==> config.mk <==
export PLATFORM = asap7
export DESIGN_NAME = instruction_fetch_flat
export DESIGN_NICKNAME = d
export VERILOG_FILES = /design/src/rtl/instruction_fetch_pkg.sv /design/src/rtl/instruction_fetch_if.sv /design/src/rtl/instruction_fetch_fetch_queue.sv /design/src/rtl/instruction_fetch.sv /design/src/flat_wrapper.sv
export SDC_FILE = /design/constraint.sdc
export NUM_CORES = 1
export LEC_CHECK = 0
export ABC_AREA = 1
export ABC_CLOCK_PERIOD_IN_PS = 290
export BUFFER_PORTS_ARGS = -buffer_cell BUFx2_ASAP7_75t_R
export CAP_MARGIN = 20
export CELL_PAD_IN_SITES_DETAIL_PLACEMENT = 0
export CELL_PAD_IN_SITES_GLOBAL_PLACEMENT = 2
export CORE_MARGIN = 2
export CORE_UTILIZATION = 38
export CORNER = BC
export CTS_BUF_LIST = BUFx16f_ASAP7_75t_R
export CTS_CLUSTER_DIAMETER = 8
export DETAILED_ROUTE_END_ITERATION = 10
export PLACE_DENSITY_LB_ADDON = 0.3
export SLEW_MARGIN = 20
export SYNTH_ARGS = -nofsm -noshare
export SYNTH_HDL_FRONTEND = slang
export SYNTH_HIERARCHICAL = 1
export SYNTH_MINIMUM_KEEP_SIZE = 0
export SYNTH_SLANG_ARGS = --single-unit
==> constraint.sdc <==
# times in ps, capacitances in fF
create_clock -name clk -period 290 [get_ports clk]
set_input_delay 0 -clock clk [delete_from_list [all_inputs] [get_ports clk]]
set_output_delay 0 -clock clk [all_outputs]
set_load 3 [all_outputs]
==> src/rtl/instruction_fetch_pkg.sv <==
// Shared definitions for the instruction fetch unit: reset PC default,
// the NOP word shown to decode when nothing is valid, the fetch queue
// depth and the {pc+4, instruction} entry carried through the queue.
package instruction_fetch_pkg;

   localparam logic [31:0] RESET_PC_DEFAULT = 32'h0000_0000;
   localparam logic [31:0] NOP_WORD         = 32'h0000_0000;
   localparam int          FQ_DEPTH         = 2;

   typedef struct packed {
      logic [31:0] pc4;
      logic [31:0] instr;
   } fetch_entry_t;

   // Clears the byte offset so every fetch address is word aligned.
   function automatic logic [31:0] align_word(input logic [31:0] addr);
      return addr & 32'hFFFF_FFFC;
   endfunction

endpackage

==> src/rtl/instruction_fetch_if.sv <==
// Instruction memory bus between the fetch unit (master) and the memory
// (slave). The memory answers an accepted request exactly one cycle later.
interface instruction_fetch_if;

   logic        imem_req;
   logic [31:0] imem_addr;
   logic        imem_rvalid;
   logic [31:0] imem_rdata;

   modport master (
      output imem_req,
      output imem_addr,
      input  imem_rvalid,
      input  imem_rdata
   );

   modport slave (
      input  imem_req,
      input  imem_addr,
      output imem_rvalid,
      output imem_rdata
   );

endinterface

==> src/rtl/instruction_fetch_fetch_queue.sv <==
// Two-entry FIFO holding fetched {pc+4, instruction} pairs waiting for
// decode. Supports push and pop in the same cycle (including when full)
// and a synchronous flush used on redirects.
module fetch_queue
   import instruction_fetch_pkg::*;
#(
   parameter int DEPTH = FQ_DEPTH
)
(
   input  logic         clk,
   input  logic         rst,
   input  logic         flush,
   input  logic         push,
   input  logic         pop,
   input  fetch_entry_t push_data,
   output fetch_entry_t head,
   output logic [1:0]   count,
   output logic         full,
   output logic         empty
);

   fetch_entry_t slots [2];
   logic         rd_ptr;
   logic         wr_ptr;
   logic         do_push;
   logic         do_pop;

   assign empty   = (count == 2'd0);
   assign full    = (count == 2'(DEPTH));
   assign do_pop  = pop && !empty;
   assign do_push = push && (!full || do_pop);
   assign head    = slots[rd_ptr];

   // Pointer and occupancy bookkeeping; reset and flush both empty the queue.
   always_ff @(posedge clk) begin
      if (rst || flush) begin
         rd_ptr <= 1'b0;
         wr_ptr <= 1'b0;
         count  <= 2'd0;
      end else begin
         if (do_push) begin
            wr_ptr <= ~wr_ptr;
         end
         if (do_pop) begin
            rd_ptr <= ~rd_ptr;
         end
         case ({do_push, do_pop})
            2'b10:   count <= count + 2'd1;
            2'b01:   count <= count - 2'd1;
            default: count <= count;
         endcase
      end
   end

   // Entry storage; a push into a full queue reuses the slot being popped.
   always_ff @(posedge clk) begin
      if (!rst && !flush && do_push) begin
         slots[wr_ptr] <= push_data;
      end
   end

endmodule

==> src/rtl/instruction_fetch.sv <==
// Instruction fetch stage: issues sequential word fetches, keeps at most
// two instructions buffered or in flight, hands them to decode in order,
// and restarts from a new PC on a redirect. A 1-bit epoch tags each
// request so responses belonging to a discarded path are dropped.
module instruction_fetch
   import instruction_fetch_pkg::*;
#(
   parameter logic [31:0] RESET_PC = RESET_PC_DEFAULT,
   parameter int          QDEPTH   = FQ_DEPTH
)
(
   input  logic                       clk,
   input  logic                       rst,
   instruction_fetch_if.master        imem,
   input  logic                       redirect_en,
   input  logic [31:0]                redirect_pc,
   input  logic                       stall_D,
   output logic                       instr_valid,
   output logic [31:0]                Instruction_D,
   output logic [31:0]                PC_D
);

   logic [31:0]  pc;
   logic [31:0]  issued_addr;
   logic         in_flight;
   logic         in_flight_epoch;
   logic         epoch;
   logic         issue;
   logic         dequeue;
   logic         accept;
   logic [1:0]   q_count;
   logic         q_full;
   logic         q_empty;
   logic [2:0]   occupancy;
   fetch_entry_t q_head;
   fetch_entry_t q_push_data;

   assign occupancy   = {1'b0, q_count} + {2'b00, in_flight};
   assign dequeue     = !rst && !redirect_en && !q_empty && !stall_D;
   assign issue       = !rst && !redirect_en &&
                        ((occupancy < 3'(QDEPTH)) || dequeue);
   assign accept      = !rst && !redirect_en && imem.imem_rvalid && in_flight &&
                        (in_flight_epoch == epoch) && (!q_full || dequeue);
   assign q_push_data = '{pc4: issued_addr + 32'd4, instr: imem.imem_rdata};

   assign imem.imem_req  = issue;
   assign imem.imem_addr = rst ? align_word(RESET_PC) : pc;
   assign instr_valid    = !rst && !q_empty;
   assign Instruction_D  = instr_valid ? q_head.instr : NOP_WORD;
   assign PC_D           = instr_valid ? q_head.pc4   : NOP_WORD;

   fetch_queue #(
      .DEPTH (QDEPTH)
   ) u_fetch_queue (
      .clk       (clk),
      .rst       (rst),
      .flush     (redirect_en),
      .push      (accept),
      .pop       (dequeue),
      .push_data (q_push_data),
      .head      (q_head),
      .count     (q_count),
      .full      (q_full),
      .empty     (q_empty)
   );

   // Fetch PC, epoch and in-flight tracking; redirect retargets the PC and
   // flips the epoch so the outstanding response is recognised as stale.
   always_ff @(posedge clk) begin
      if (rst) begin
         pc              <= align_word(RESET_PC);
         issued_addr     <= align_word(RESET_PC);
         in_flight       <= 1'b0;
         in_flight_epoch <= 1'b0;
         epoch           <= 1'b0;
      end else begin
         in_flight <= issue;
         if (issue) begin
            issued_addr     <= pc;
            in_flight_epoch <= epoch;
         end
         if (redirect_en) begin
            pc    <= align_word(redirect_pc);
            epoch <= ~epoch;
         end else if (issue) begin
            pc <= pc + 32'd4;
         end
      end
   end

endmodule

==> src/flat_wrapper.sv <==
// flat-port wrapper written by rule: the top's interface ports become plain ports
module instruction_fetch_flat import instruction_fetch_pkg::*;
#(
   parameter logic [31:0] RESET_PC = RESET_PC_DEFAULT,
   parameter int          QDEPTH   = FQ_DEPTH
)
  (clk, rst, redirect_en, redirect_pc, stall_D, instr_valid, Instruction_D, PC_D, imem_imem_req, imem_imem_addr, imem_imem_rvalid, imem_imem_rdata);
  instruction_fetch_if imem_i ();
  input  logic clk;
  input  logic rst;
  input  logic redirect_en;
  input  logic [31:0] redirect_pc;
  input  logic stall_D;
  output logic instr_valid;
  output logic [31:0] Instruction_D;
  output logic [31:0] PC_D;
  output wire logic [$bits(imem_i.imem_req)-1:0] imem_imem_req;
  output wire logic [$bits(imem_i.imem_addr)-1:0] imem_imem_addr;
  input wire logic [$bits(imem_i.imem_rvalid)-1:0] imem_imem_rvalid;
  input wire logic [$bits(imem_i.imem_rdata)-1:0] imem_imem_rdata;
  assign imem_imem_req = imem_i.imem_req;
  assign imem_imem_addr = imem_i.imem_addr;
  assign imem_i.imem_rvalid = imem_imem_rvalid;
  assign imem_i.imem_rdata = imem_imem_rdata;
  instruction_fetch #(.RESET_PC(RESET_PC), .QDEPTH(QDEPTH)) u_core (.clk(clk), .rst(rst), .imem(imem_i), .redirect_en(redirect_en), .redirect_pc(redirect_pc), .stall_D(stall_D), .instr_valid(instr_valid), .Instruction_D(Instruction_D), .PC_D(PC_D));
endmodule
=== Yosys cells after proc, flatten, opt, wreduce, memory -nomap -nowiden ===
Memories as Yosys holds them, arrays and structs flattened. A register that Yosys moved wholly into a read port is not among the register bits.
Index checks and enable logic that the tools add are counted.

* $add $sub $neg: 5
* Magnitude comparators: 1
* Equal/unequal tests: 4
* Muxes and demuxes: 10
* Bitwise logic cells: 3
* Reductions and logical operators: 25

{| class="wikitable"
|+ Operators with widths
! kind !! count
|-
| 32-bit two-way mux || 5
|-
| 32-bit by 3-bit adder with 32-bit output (second input constant) || 2
|-
| 1-bit logical AND || 12
|-
| 1-bit logical NOT || 5
|-
| 2-bit equality test (second input constant) || 2
|-
| 1-bit logical OR || 4
|-
| 1-bit two-way mux || 4
|-
| 2-bit case mux with 2 select lines || 1
|-
| 2-bit nonzero test || 2
|-
| 2-bit by 1-bit adder with 3-bit output || 1
|-
| 3-bit by 2-bit less-than comparator with 1-bit output (second input constant) || 1
|-
| 1-bit inverter || 3
|-
| 2-bit by 1-bit adder with 2-bit output (second input constant) || 1
|-
| 2-bit by 1-bit equality test with 1-bit output (second input constant) || 1
|-
| 2-bit logical NOT || 1
|-
| 2-bit OR reduction || 1
|-
| 2-bit by 1-bit subtractor with 2-bit output (second input constant) || 1
|-
| 1-bit equality test || 1
|}

* Flip-flop bits (word level): 71
* Memory bits (writable): 128
* Output and inout bits: 98
* Logic and storage cells: 58
* Memories: 1

{| class="wikitable"
|+ Memory list
! name !! depth !! bits a word !! read ports !! clocked after memory_dff !! write ports !! line !! text
|-
| u_core.u_fetch_queue.slots || 2 || 64 || 1 || 1 || 1 || instruction_fetch_fetch_queue.sv:22 || <nowiki>fetch_entry_t slots [2];</nowiki>
|}

=== Longest topological paths before layout ===
Gate-level depths: netlist (run 1).

* Depth in word-level cells: 10
* Depth in mapped cells: 12
* Depth with buffers taken out: 9

=== Cells and area by module ===
Netlist (run 1), hierarchy kept.

{| class="wikitable"
|+ By module, submodules not included
! module !! instances !! cells an instance !! area each (sq um) !! sequential area each (sq um)
|-
| fetch_queue || 1 || 655 || 84.097 || 38.783
|-
| instruction_fetch || 1 || 640 || 73.877 || 18.371
|}

=== Least setup slack after synthesis (run 1) ===
No wires, ideal clock.

* Path type: register -> register
* Start point: reg u_core.u_fetch_queue.count[0]
* End point: mem u_core/u_fetch_queue/slots[1][34] in the netlist's numbering
* Setup time: 15.1 ps
* Arrival: 239.4 ps
* Data required time: 274.9 ps
* Setup slack: 35.5 ps
* Cell stages (with the launch flop): 11
* Buffers on the path: 2
* Period minus slack after synthesis: 254.5 ps
* Path through: DFFHQNx1 > AND2x2 > OR2x2 > NOR2x1 > OA211x2 > INVx1 > AOI21x1 > NAND2x2 > BUFx12f > BUFx3 > OA21x2

* Longest elaborated chain between the ends: 10
* Elaborated cells between the ends (all ways): 14
* Those cells by class: 1 x eq/ne; 2 x mux; 11 x reduce/logical

{| class="wikitable"
|+ RTL lines
! element !! line !! text
|-
| from (decl) || instruction_fetch_fetch_queue.sv:17 || <nowiki>output logic [1:0] count,</nowiki>
|-
| from (signal assigned) || instruction_fetch_fetch_queue.sv:48 || <nowiki>2'b10: count <= count + 2'd1;</nowiki>
|-
| from (signal assigned) || instruction_fetch_fetch_queue.sv:49 || <nowiki>2'b01: count <= count - 2'd1;</nowiki>
|-
| from (signal assigned) || instruction_fetch_fetch_queue.sv:50 || <nowiki>default: count <= count;</nowiki>
|-
| 2-bit logical NOT || instruction_fetch_fetch_queue.sv:28 || <nowiki>assign empty = (count == 2'd0);</nowiki>
|-
| via u_core.q_empty || instruction_fetch.sv:33 || <nowiki>logic q_empty;</nowiki>
|-
| 1-bit logical NOT || instruction_fetch.sv:39 || <nowiki>assign dequeue = !rst && !redirect_en && !q_empty && !stall_D;</nowiki>
|-
| 1-bit logical AND (2 in a row) || instruction_fetch.sv:39 ||
|-
| via u_core.dequeue || instruction_fetch.sv:29 || <nowiki>logic dequeue;</nowiki>
|-
| 1-bit logical OR || instruction_fetch.sv:43 || <nowiki>(in_flight_epoch == epoch) && (!q_full || dequeue);</nowiki>
|-
| 1-bit logical AND || instruction_fetch.sv:43 ||
|-
| via u_core.accept || instruction_fetch.sv:30 || <nowiki>logic accept;</nowiki>
|-
| 1-bit logical AND || instruction_fetch_fetch_queue.sv:31 || <nowiki>assign do_push = push && (!full || do_pop);</nowiki>
|-
| 1-bit logical AND || instruction_fetch_fetch_queue.sv:57 || <nowiki>if (!rst && !flush && do_push) begin</nowiki>
|-
| 1-bit two-way mux || instruction_fetch_fetch_queue.sv:57 ||
|-
| 1-bit two-way mux (implied by the code) || instruction_fetch_fetch_queue.sv:58 || <nowiki>slots[wr_ptr] <= push_data;</nowiki>
|-
| to (decl) || instruction_fetch_fetch_queue.sv:22 ||
|}

The timed path passes the listed nets, and every way through them passes these cells.

=== Worst setup path after layout (run 1) ===
* Start point: reg u_core.u_fetch_queue.count[0]
* End point: reg u_core.pc[12]

* Longest elaborated chain between the ends: 7
* Elaborated cells between the ends (all ways): 9
* Those cells by class: 1 x add/sub; 1 x order compare; 7 x reduce/logical

{| class="wikitable"
|+ RTL lines
! element !! line !! text
|-
| parallel branches: the longest is 4 deep, another holds 2-bit by 1-bit adder with 3-bit output || -- ||
|-
| 1-bit logical OR * || instruction_fetch.sv:41 || <nowiki>((occupancy < 3'(QDEPTH)) || dequeue);</nowiki>
|-
| 1-bit logical AND * || instruction_fetch.sv:40 || <nowiki>assign issue = !rst && !redirect_en &&</nowiki>
|-
| 2-bit nonzero test (no source line) * || -- ||
|-
| to (signal assigned) || instruction_fetch.sv:71 || <nowiki>pc <= align_word(RESET_PC);</nowiki>
|-
| to (signal assigned) || instruction_fetch.sv:83 || <nowiki>pc <= align_word(redirect_pc);</nowiki>
|-
| to (signal assigned) || instruction_fetch.sv:86 || <nowiki>pc <= pc + 32'd4;</nowiki>
|-
| to (decl) || instruction_fetch.sv:23 || <nowiki>logic [31:0] pc;</nowiki>
|}

Mark *: on every way between the ends.
A chain may end at the register's enable or synchronous reset.

==> results by group, run 1 <==
Outcome
  – Outcome: finished, final reports clean

Yosys
  – Syn Inst Count: 1295
  – Yosys warnings: 34
  – Async SR Flop Fraction: 0%
  – Ranking of synthesized cells by area: DFFHQNx1, NOR2x1, OA21x2
  – Yosys top cell by area: DFFHQNx1
  – #FFs+latches synth: ~200
  – Mapped Area: roughly 160 um^2
  – Top FF cell, synth: DFFHQNx1
  – Synthesized area per cell: roughly 0.12 um^2
  – Post-synthesis sequential area ratio: between 30% and 40%
  – Top-area cell type share of the netlist area: 36.2%
  – Netlist cell types: 36

Clocking
  – Htree depth: 4
  – Clock tree buffer depth: 2
  – Setup repair bufs after CTS: 0
  – CTS tree: built
  – Clk Latency, worst-skew pair: 51 ps
  – Clk sinks: between 150 and 200
  – Root Driver: BUFx16f
  – Post-cts sizing count: 0
  – Num CTS Buffers: 17
  – Clock slew at reported path FFs: approximately 12 ps

Floorplanning
  – Core Area: roughly 400 um^2
  – Chip height: between 20 and 25 um
  – Die X: approximately 24 um
  – Die area: slightly below 600 um^2
  – Io pins: about 170
  – Row count: between 70 and 80
  – Initial core utilization: around 40%

Detailed routing
  – DRT M2 WL: around 1600 um
  – M4 wire len: 228 um
  – Total wire length: 3410 um
  – DR DRC count: 0
  – Routed Antenna Nets: 0
  – Total number of vias: 11222
  – Routed vias/inst: 6.04
  – M3 WL post-DR: about 1500 um
  – Iteration-0 DRC Markers: 151
  – Drt wl/cell: approximately 1.8 um
  – Drt pass-1 iters: 4

Timing
  – Period minus WS final: 270 ps
  – Clk_skew: 6.13 ps
  – Final period util: 93.2%
  – # setup viols final: 0
  – RSZ-0062 raised after global routing: false
  – Relative slew slack: 37.3%
  – Hold slack: roughly 4 ps
  – Setup Total Neg Slack: 0 ps
  – Endpoints failing hold: 0
  – Max Slew Vio Count: 0
  – Fmax: ~3.7 GHz
  – Actual slew at the worst max-slew pin: roughly 200 ps

Global routing
  – First-pass GRT wire length: 5410 um
  – Global route total overflow: 0
  – Largest net degree at the start of global routing: 66
  – GRT Util Overall: 6.96%
  – Vias in the first global route: about 11000

Setup path
  – WP data required: roughly 330 ps
  – Setup crit start kind: flip-flop
  – Critical path type: flip-flop to flip-flop
  – CP Capture Type: flip-flop
  – Critical-path maximum fanout: 12
  – Critical path arrival: ~310 ps

Place
  – PortBufs: 162
  – RD Place Congestion: between 0.5 and 0.6
  – DP HPWL: 2410 um

Power and ir drop
  – Power per Cell Area: between 10000 and 15000 nW/um^2
  – VDD IR-drop max: approximately 0.0062 V
  – Lkg Pwr: 0.128 uW

Run
  – Max_cap viols: 0

Worst hold path
  – Hold crit path type: input pin to flip-flop

Final layout
  – Finished Core Util: roughly half
  – Area delta synth->final: 25.0%
  – Fillers: 2216
  – Nets: between 1500 and 2000
  – Ant. Diodes: 0
  – Sequential cell area: about 57 um^2
  – Share of cells above drive strength 1: 45.2%
  – Area of the multi-input gates: 86.0 um^2
==> metal layers <==
| layer | vias to the layer above | part of all wire [%] | GRT usage, % |
|---|---|---|---|
| M1 | 4915 | - | - |
| M2 | 5871 | 46 | 16.6 |
| M3 | 359 | 45 | 13.2 |
| M4 | 77 | 6.7 | 2.45 |
| M5 | 0 | 2.6 | 1.64 |
| M6 | 0 | 0 | 0 |
| M7 | - | 0 | 0 |
==> flip-flops by register name (all words and copies together) (netlist names), named ones only <==
signal	count
u_core/u_fetch_queue/rd_ptr	1
u_core/u_fetch_queue/count	2
u_core/issued_addr	30
u_core/in_flight_epoch	1
u_core/epoch	1
u_core/pc	30
u_core/in_flight	1
u_core/u_fetch_queue/wr_ptr	1
u_core/u_fetch_queue/slots	128
==> Yosys cell counts (2+ instances only) <==
cell type,n
OR4x1,5
OA211x2,2
BUFx3,18
BUFx12f,7
NAND3x1,15
NAND2x1,109
NOR2x2,9
BUFx4f,6
AO21x1,147
BUFx2,46
NAND2x2,7
NOR2x1,216
XNOR2x2,2
INVx4,2
INVx3,2
AND2x2,83
OAI21x1,14
OA21x2,139
AND3x1,20
AO22x1,7
AND4x1,9
BUFx6f,5
AOI21x1,37
NOR3x1,2
AOI22x1,13
DFFHQNx1,196
NAND3x2,2
XOR2x2,29
INVx1,139
==> power breakdown <==
group,switching [uW],total [uW],leakage (uW),internal [uW]
registers,75.5,1230,0.0278,1160
logic,201,496,0.0927,295
clock network,456,1140,0.00758,683
==> through the flow <==
| stage | instance area, um^2 | power (uW) | instances | setup WS, ps |
|---|---|---|---|---|
| floorplan | 158 | 1590 | 1300 | 35.5 |
| global placement | 169 | 1650 | 1550 | 31.1 |
| detailed placement | 169 | 1650 | 1550 | 29.8 |
| CTS | 198 | 2880 | 1857 | 24.1 |
| global route | 198 | 2950 | 1857 | 10.0 |
| finish | 198 | 2870 | 1857 | 19.6 |
==> kinds of logic after synthesis <==
group | synth area share, %
compound gates | 23.0
buf+inv | 9.34
flops | 36.2
xor+xnor | 3.15
simple gates | 28.3
other cells | 0.0277
==> worst max-delay path: stages, from the launching register on <==
cell and delay [ps]:
DFFHQNx1 39, BUFx3 21, INVx5 9, INVx1 8, OAI21x1 11, AOI21x1 19, NOR2x1 43, BUFx3 40
AO22x1 25, BUFx2 14, OA21x2 16, BUFx2 13
==> layout make-up <==
class | count | area share (%)
Clock buffer | 21 | 3.41
Tie cell | 6 | 0.133
Tap cell | 148 | 2.18
Inverter | 145 | 3.32
Timing Repair Buffer | 459 | 17.6
Clock inverter | 11 | 0.819
Multi-Input combinational cell | 871 | 43.5
Sequential cell | 196 | 28.9
==> worst paths after layout <==
path,startpoint,end,slack [ps],cells past startpoint
min reg2reg,u_core/issued_addr[5],u_core/issued_addr[5],37,1
max,u_core/u_fetch_queue/count[0],u_core/pc[12],20,11
max reg2reg,u_core/u_fetch_queue/count[0],u_core/pc[12],20,11
min,redirect_pc[10],u_core/pc[10],4,5
==> cells in the final DEF (no fill, tap or decap), types with 4 or more instances in the layout <==
cell type,instances
INVx2,4
INVx3,4
OR4x1,5
NAND3x1,15
BUFx6f,12
AND2x2,83
NAND2x2,7
XOR2x2,29
AOI21x1,37
AO21x1,147
AOI22x1,13
BUFx2,437
BUFx16f,21
TIELOx1,6
NAND2x1,109
AND4x1,9
INVx1,140
OA21x2,139
AO22x1,7
OAI21x1,14
BUFx3,9
AND3x1,20
NOR2x2,9
DFFHQNx1,195
NOR2x1,216
==> repair_timing <==
action,CTS,global route
setup endpoints to repair,0,0
hold buffers,275,0
endpoints found under the hold margin,102,0
No activity file was read; power rests on OpenSTA's default activity.
==> inputs of run 2 (changes only) <==
--- a/config.mk
+++ b/config.mk
@@ -5,14 +5,13 @@
 export SDC_FILE = /design/constraint.sdc
 export NUM_CORES = 1
 export LEC_CHECK = 0
-export ABC_AREA = 1
 export ABC_CLOCK_PERIOD_IN_PS = 290
 export BUFFER_PORTS_ARGS = -buffer_cell BUFx2_ASAP7_75t_R
 export CAP_MARGIN = 20
 export CELL_PAD_IN_SITES_DETAIL_PLACEMENT = 0
 export CELL_PAD_IN_SITES_GLOBAL_PLACEMENT = 2
 export CORE_MARGIN = 2
-export CORE_UTILIZATION = 38
+export CORE_UTILIZATION = 37
 export CORNER = BC
 export CTS_BUF_LIST = BUFx16f_ASAP7_75t_R
 export CTS_CLUSTER_DIAMETER = 8
==> results by group, run 2 <==
Yosys
  – Netlist cell types: between 40 and 50
  – #FFs+latches synth: slightly below 200
  – Yosys top cell by area: DFFHQNx1
  – Ranking of synthesized cells by area: DFFHQNx1, OA21x2, NAND2x1
  – Top-area cell type share of the netlist area: 37.5%
  – Commonest cells post-synth: DFFHQNx1, INVx1, OA21x2
  – Async SR Flop Fraction: 0%
  – Top FF cell, synth: DFFHQNx1
  – Synthesized area per cell: about 0.12 um^2
  – Yosys warnings: 34
  – Syn Inst Count: ~1300
  – Post-synthesis sequential area ratio: 37.5%
  – Mapped Area: about 150 um^2
  – Most common cell in the netlist: DFFHQNx1

Global routing
  – GRT Util Overall: between 7 and 8%
  – Vias in the first global route: around 11000
  – Largest net degree at the start of global routing: 89
  – First-pass GRT wire length: between 5000 and 6000 um
  – Global route total overflow: 0

Power and ir drop
  – Lkg Pwr: 0.127 uW
  – Int Power: just under 2000 uW
  – Power per Cell Area: around 14000 nW/um^2
  – Sequential fraction of design power: a little under half
  – Switch share: ~24%
  – Combinational Power Share: 13.5%
  – VDD IR-drop max: a little under 0.006 V
  – Clk network pwr share: 41.4%
  – Net switching power figure: ~620 uW

Timing
  – RSZ-0062 raised after global routing: false
  – Max Slew Vio Count: 0
  – Period minus WS final: about 280 ps
  – Actual slew at the worst max-slew pin: roughly 240 ps
  – Relative slew slack: between 20% and 30%
  – Final period util: between 90% and 100%
  – Fmax: 3.56 GHz
  – Clk_skew: ~4.2 ps
  – # setup viols final: 0
  – Endpoints failing hold: 0
  – Setup Total Neg Slack: 0 ps

Worst hold path
  – Hold crit path type: input pin to flip-flop
  – Min-delay src: imem_imem_rdata[11]

Final layout
  – Ant. Diodes: 0
  – Largest Register: u_core/u_fetch_queue/slots
  – Largest regs: u_core/u_fetch_queue/slots: 128 flops, u_core/issued_addr: 30 flops, u_core/pc: 30 flops
  – Max reg flops: roughly 130
  – Share of cells above drive strength 1: between 40% and 50%
  – Nets: 1650
  – Commonest non-fill, non-tap cell in the layout: BUFx2
  – Most frequent cells in the layout: BUFx2, DFFHQNx1, INVx1
  – Area delta synth->final: 21.3%
  – Finished Cell Area: between 150 and 200 um^2

Place
  – PortBufs: around 160
  – RD Place Congestion: ~0.54
  – DP Area: 163 um^2
  – DP HPWL: approximately 2400 um

Detailed routing
  – DR DRC count: 0
  – Routed Antenna Nets: 0
  – Drt wl/cell: 2.11 um
  – Total wire length: 3680 um
  – Iteration-0 DRC Markers: 233
  – Total number of vias: approximately 12000
  – Drt pass-1 iters: 4
  – Routed vias/inst: approximately 6.7

Setup path
  – R2R cell count: 9
  – Reg2Reg Setup Slack: roughly 9.5 ps
  – Critical path arrival: about 320 ps
  – Critical-path maximum fanout: between 40 and 50
  – CP Capture Type: flip-flop
  – Setup crit start kind: flip-flop
  – WP data required: ~330 ps
  – Setup crit start: u_core/u_fetch_queue/count[1]
  – R2R Path End: u_core/u_fetch_queue/slots[0][23]
  – CP endpoint: u_core/u_fetch_queue/slots[0][23]
  – Worst reg2reg startpoint: u_core/u_fetch_queue/count[1]
  – Critical path type: flip-flop to flip-flop

Run
  – Max_cap viols: 0

Clocking
  – Clk sinks: slightly below 200
  – Htree depth: 4
  – Num CTS Buffers: 17
  – Clk Latency, worst-skew pair: between 40 and 50 ps
  – CTS tree: built
  – Clock tree buffer depth: 2
  – Clock slew at reported path FFs: approximately 13 ps
  – Setup repair bufs after CTS: 0
  – Root Driver: BUFx16f

Floorplanning
  – Die X: around 24 um
  – Row count: 74
  – Die area: 591 um^2
  – Core Area: slightly above 400 um^2
  – Chip height: around 24 um
  – Io pins: 167
  – Initial core utilization: a little under two fifths

Outcome
  – Outcome: finished, final reports clean
[run 2: critical path, stage by stage (launching register included)]
cell	delay, ps
DFFHQNx1	52
INVx2	19
AND2x2	21
OAI21x1	5
AND5x1	39
OA31x2	30
BUFx4	38
AND3x1	26
BUFx2	13
AO21x2	11
[run 2: area by class of cell]
class / instances / area [um^2]
Tie cell: 6 / 0.262
Tap cell: 148 / 4.32
Fill cell: 2185 / 220
Multi-Input combinational cell: 793 / 79.0
Sequential cell: 196 / 57.2
Clock inverter: 12 / 0.685
Timing Repair Buffer: 391 / 29.4
Clock buffer: 20 / 6.42
Inverter: 176 / 7.76
[run 2: routing by layer]
layer	vias to the layer above	GRT usage (%)	routed length, um
M1	4821	-	-
M2	6245	18.0	1670
M3	509	14.1	1650
M4	78	2.39	277
M5	0	1.47	82
M6	0	0	0
M7	-	0	0
[run 2: metrics by stage]
step           util (%)  hold WS (ps)  worst slack, ps  std cells  total power [uW]
2_1_floorplan         -          2.26             16.1       1273              1430
3_3_place_gp       40.4          16.1             17.2       1510              1480
3_5_place_dp       40.4          16.5             14.9       1510              1480
4_1_cts            45.7        0.0364             7.40       1742              2580
5_1_grt            45.7          3.54             2.55       1742              2630
6_report           45.7          3.31             9.47       1742              2570
[run 2: worst min-delay path by stage]
| stage | to | slack, ps | depth (start not counted) |
|---|---|---|---|
| after floorplan | u_core/pc[26] | 2 | 2 |
| after global placement | u_core/pc[26] | 16 | 3 |
| after detailed placement | u_core/pc[26] | 16 | 3 |
| after CTS | u_core/u_fetch_queue/slots[1][28] | 0.04 | 5 |
| after global routing | u_core/u_fetch_queue/slots[1][16] | 4 | 5 |
| final | u_core/u_fetch_queue/slots[1][11] | 3 | 5 |
[run 2: cells by family after synthesis]
group | share of synthesized area, %
flops | 37.5
xor+xnor | 3.27
compound gates | 21.8
other cells | 0.0287
simple gates | 26.7
buf+inv | 10.7
[run 2: power groups by stage]
stage / logic, uW / registers, uW / clock network, uW
2_1_floorplan: 247 / 1180 / 0
3_3_place_gp: 293 / 1190 / 0
3_5_place_dp: 294 / 1190 / 0
4_1_cts: 347 / 1160 / 1080
5_1_grt: 363 / 1160 / 1110
6_report: 346 / 1160 / 1060
[run 2: timing repair]
action / CTS / global route
endpoints found under the setup margin: 0 / 1
hold endpoints to repair: 100 / 0
gates resized for setup: 0 / 1
hold buffers: 200 / 0
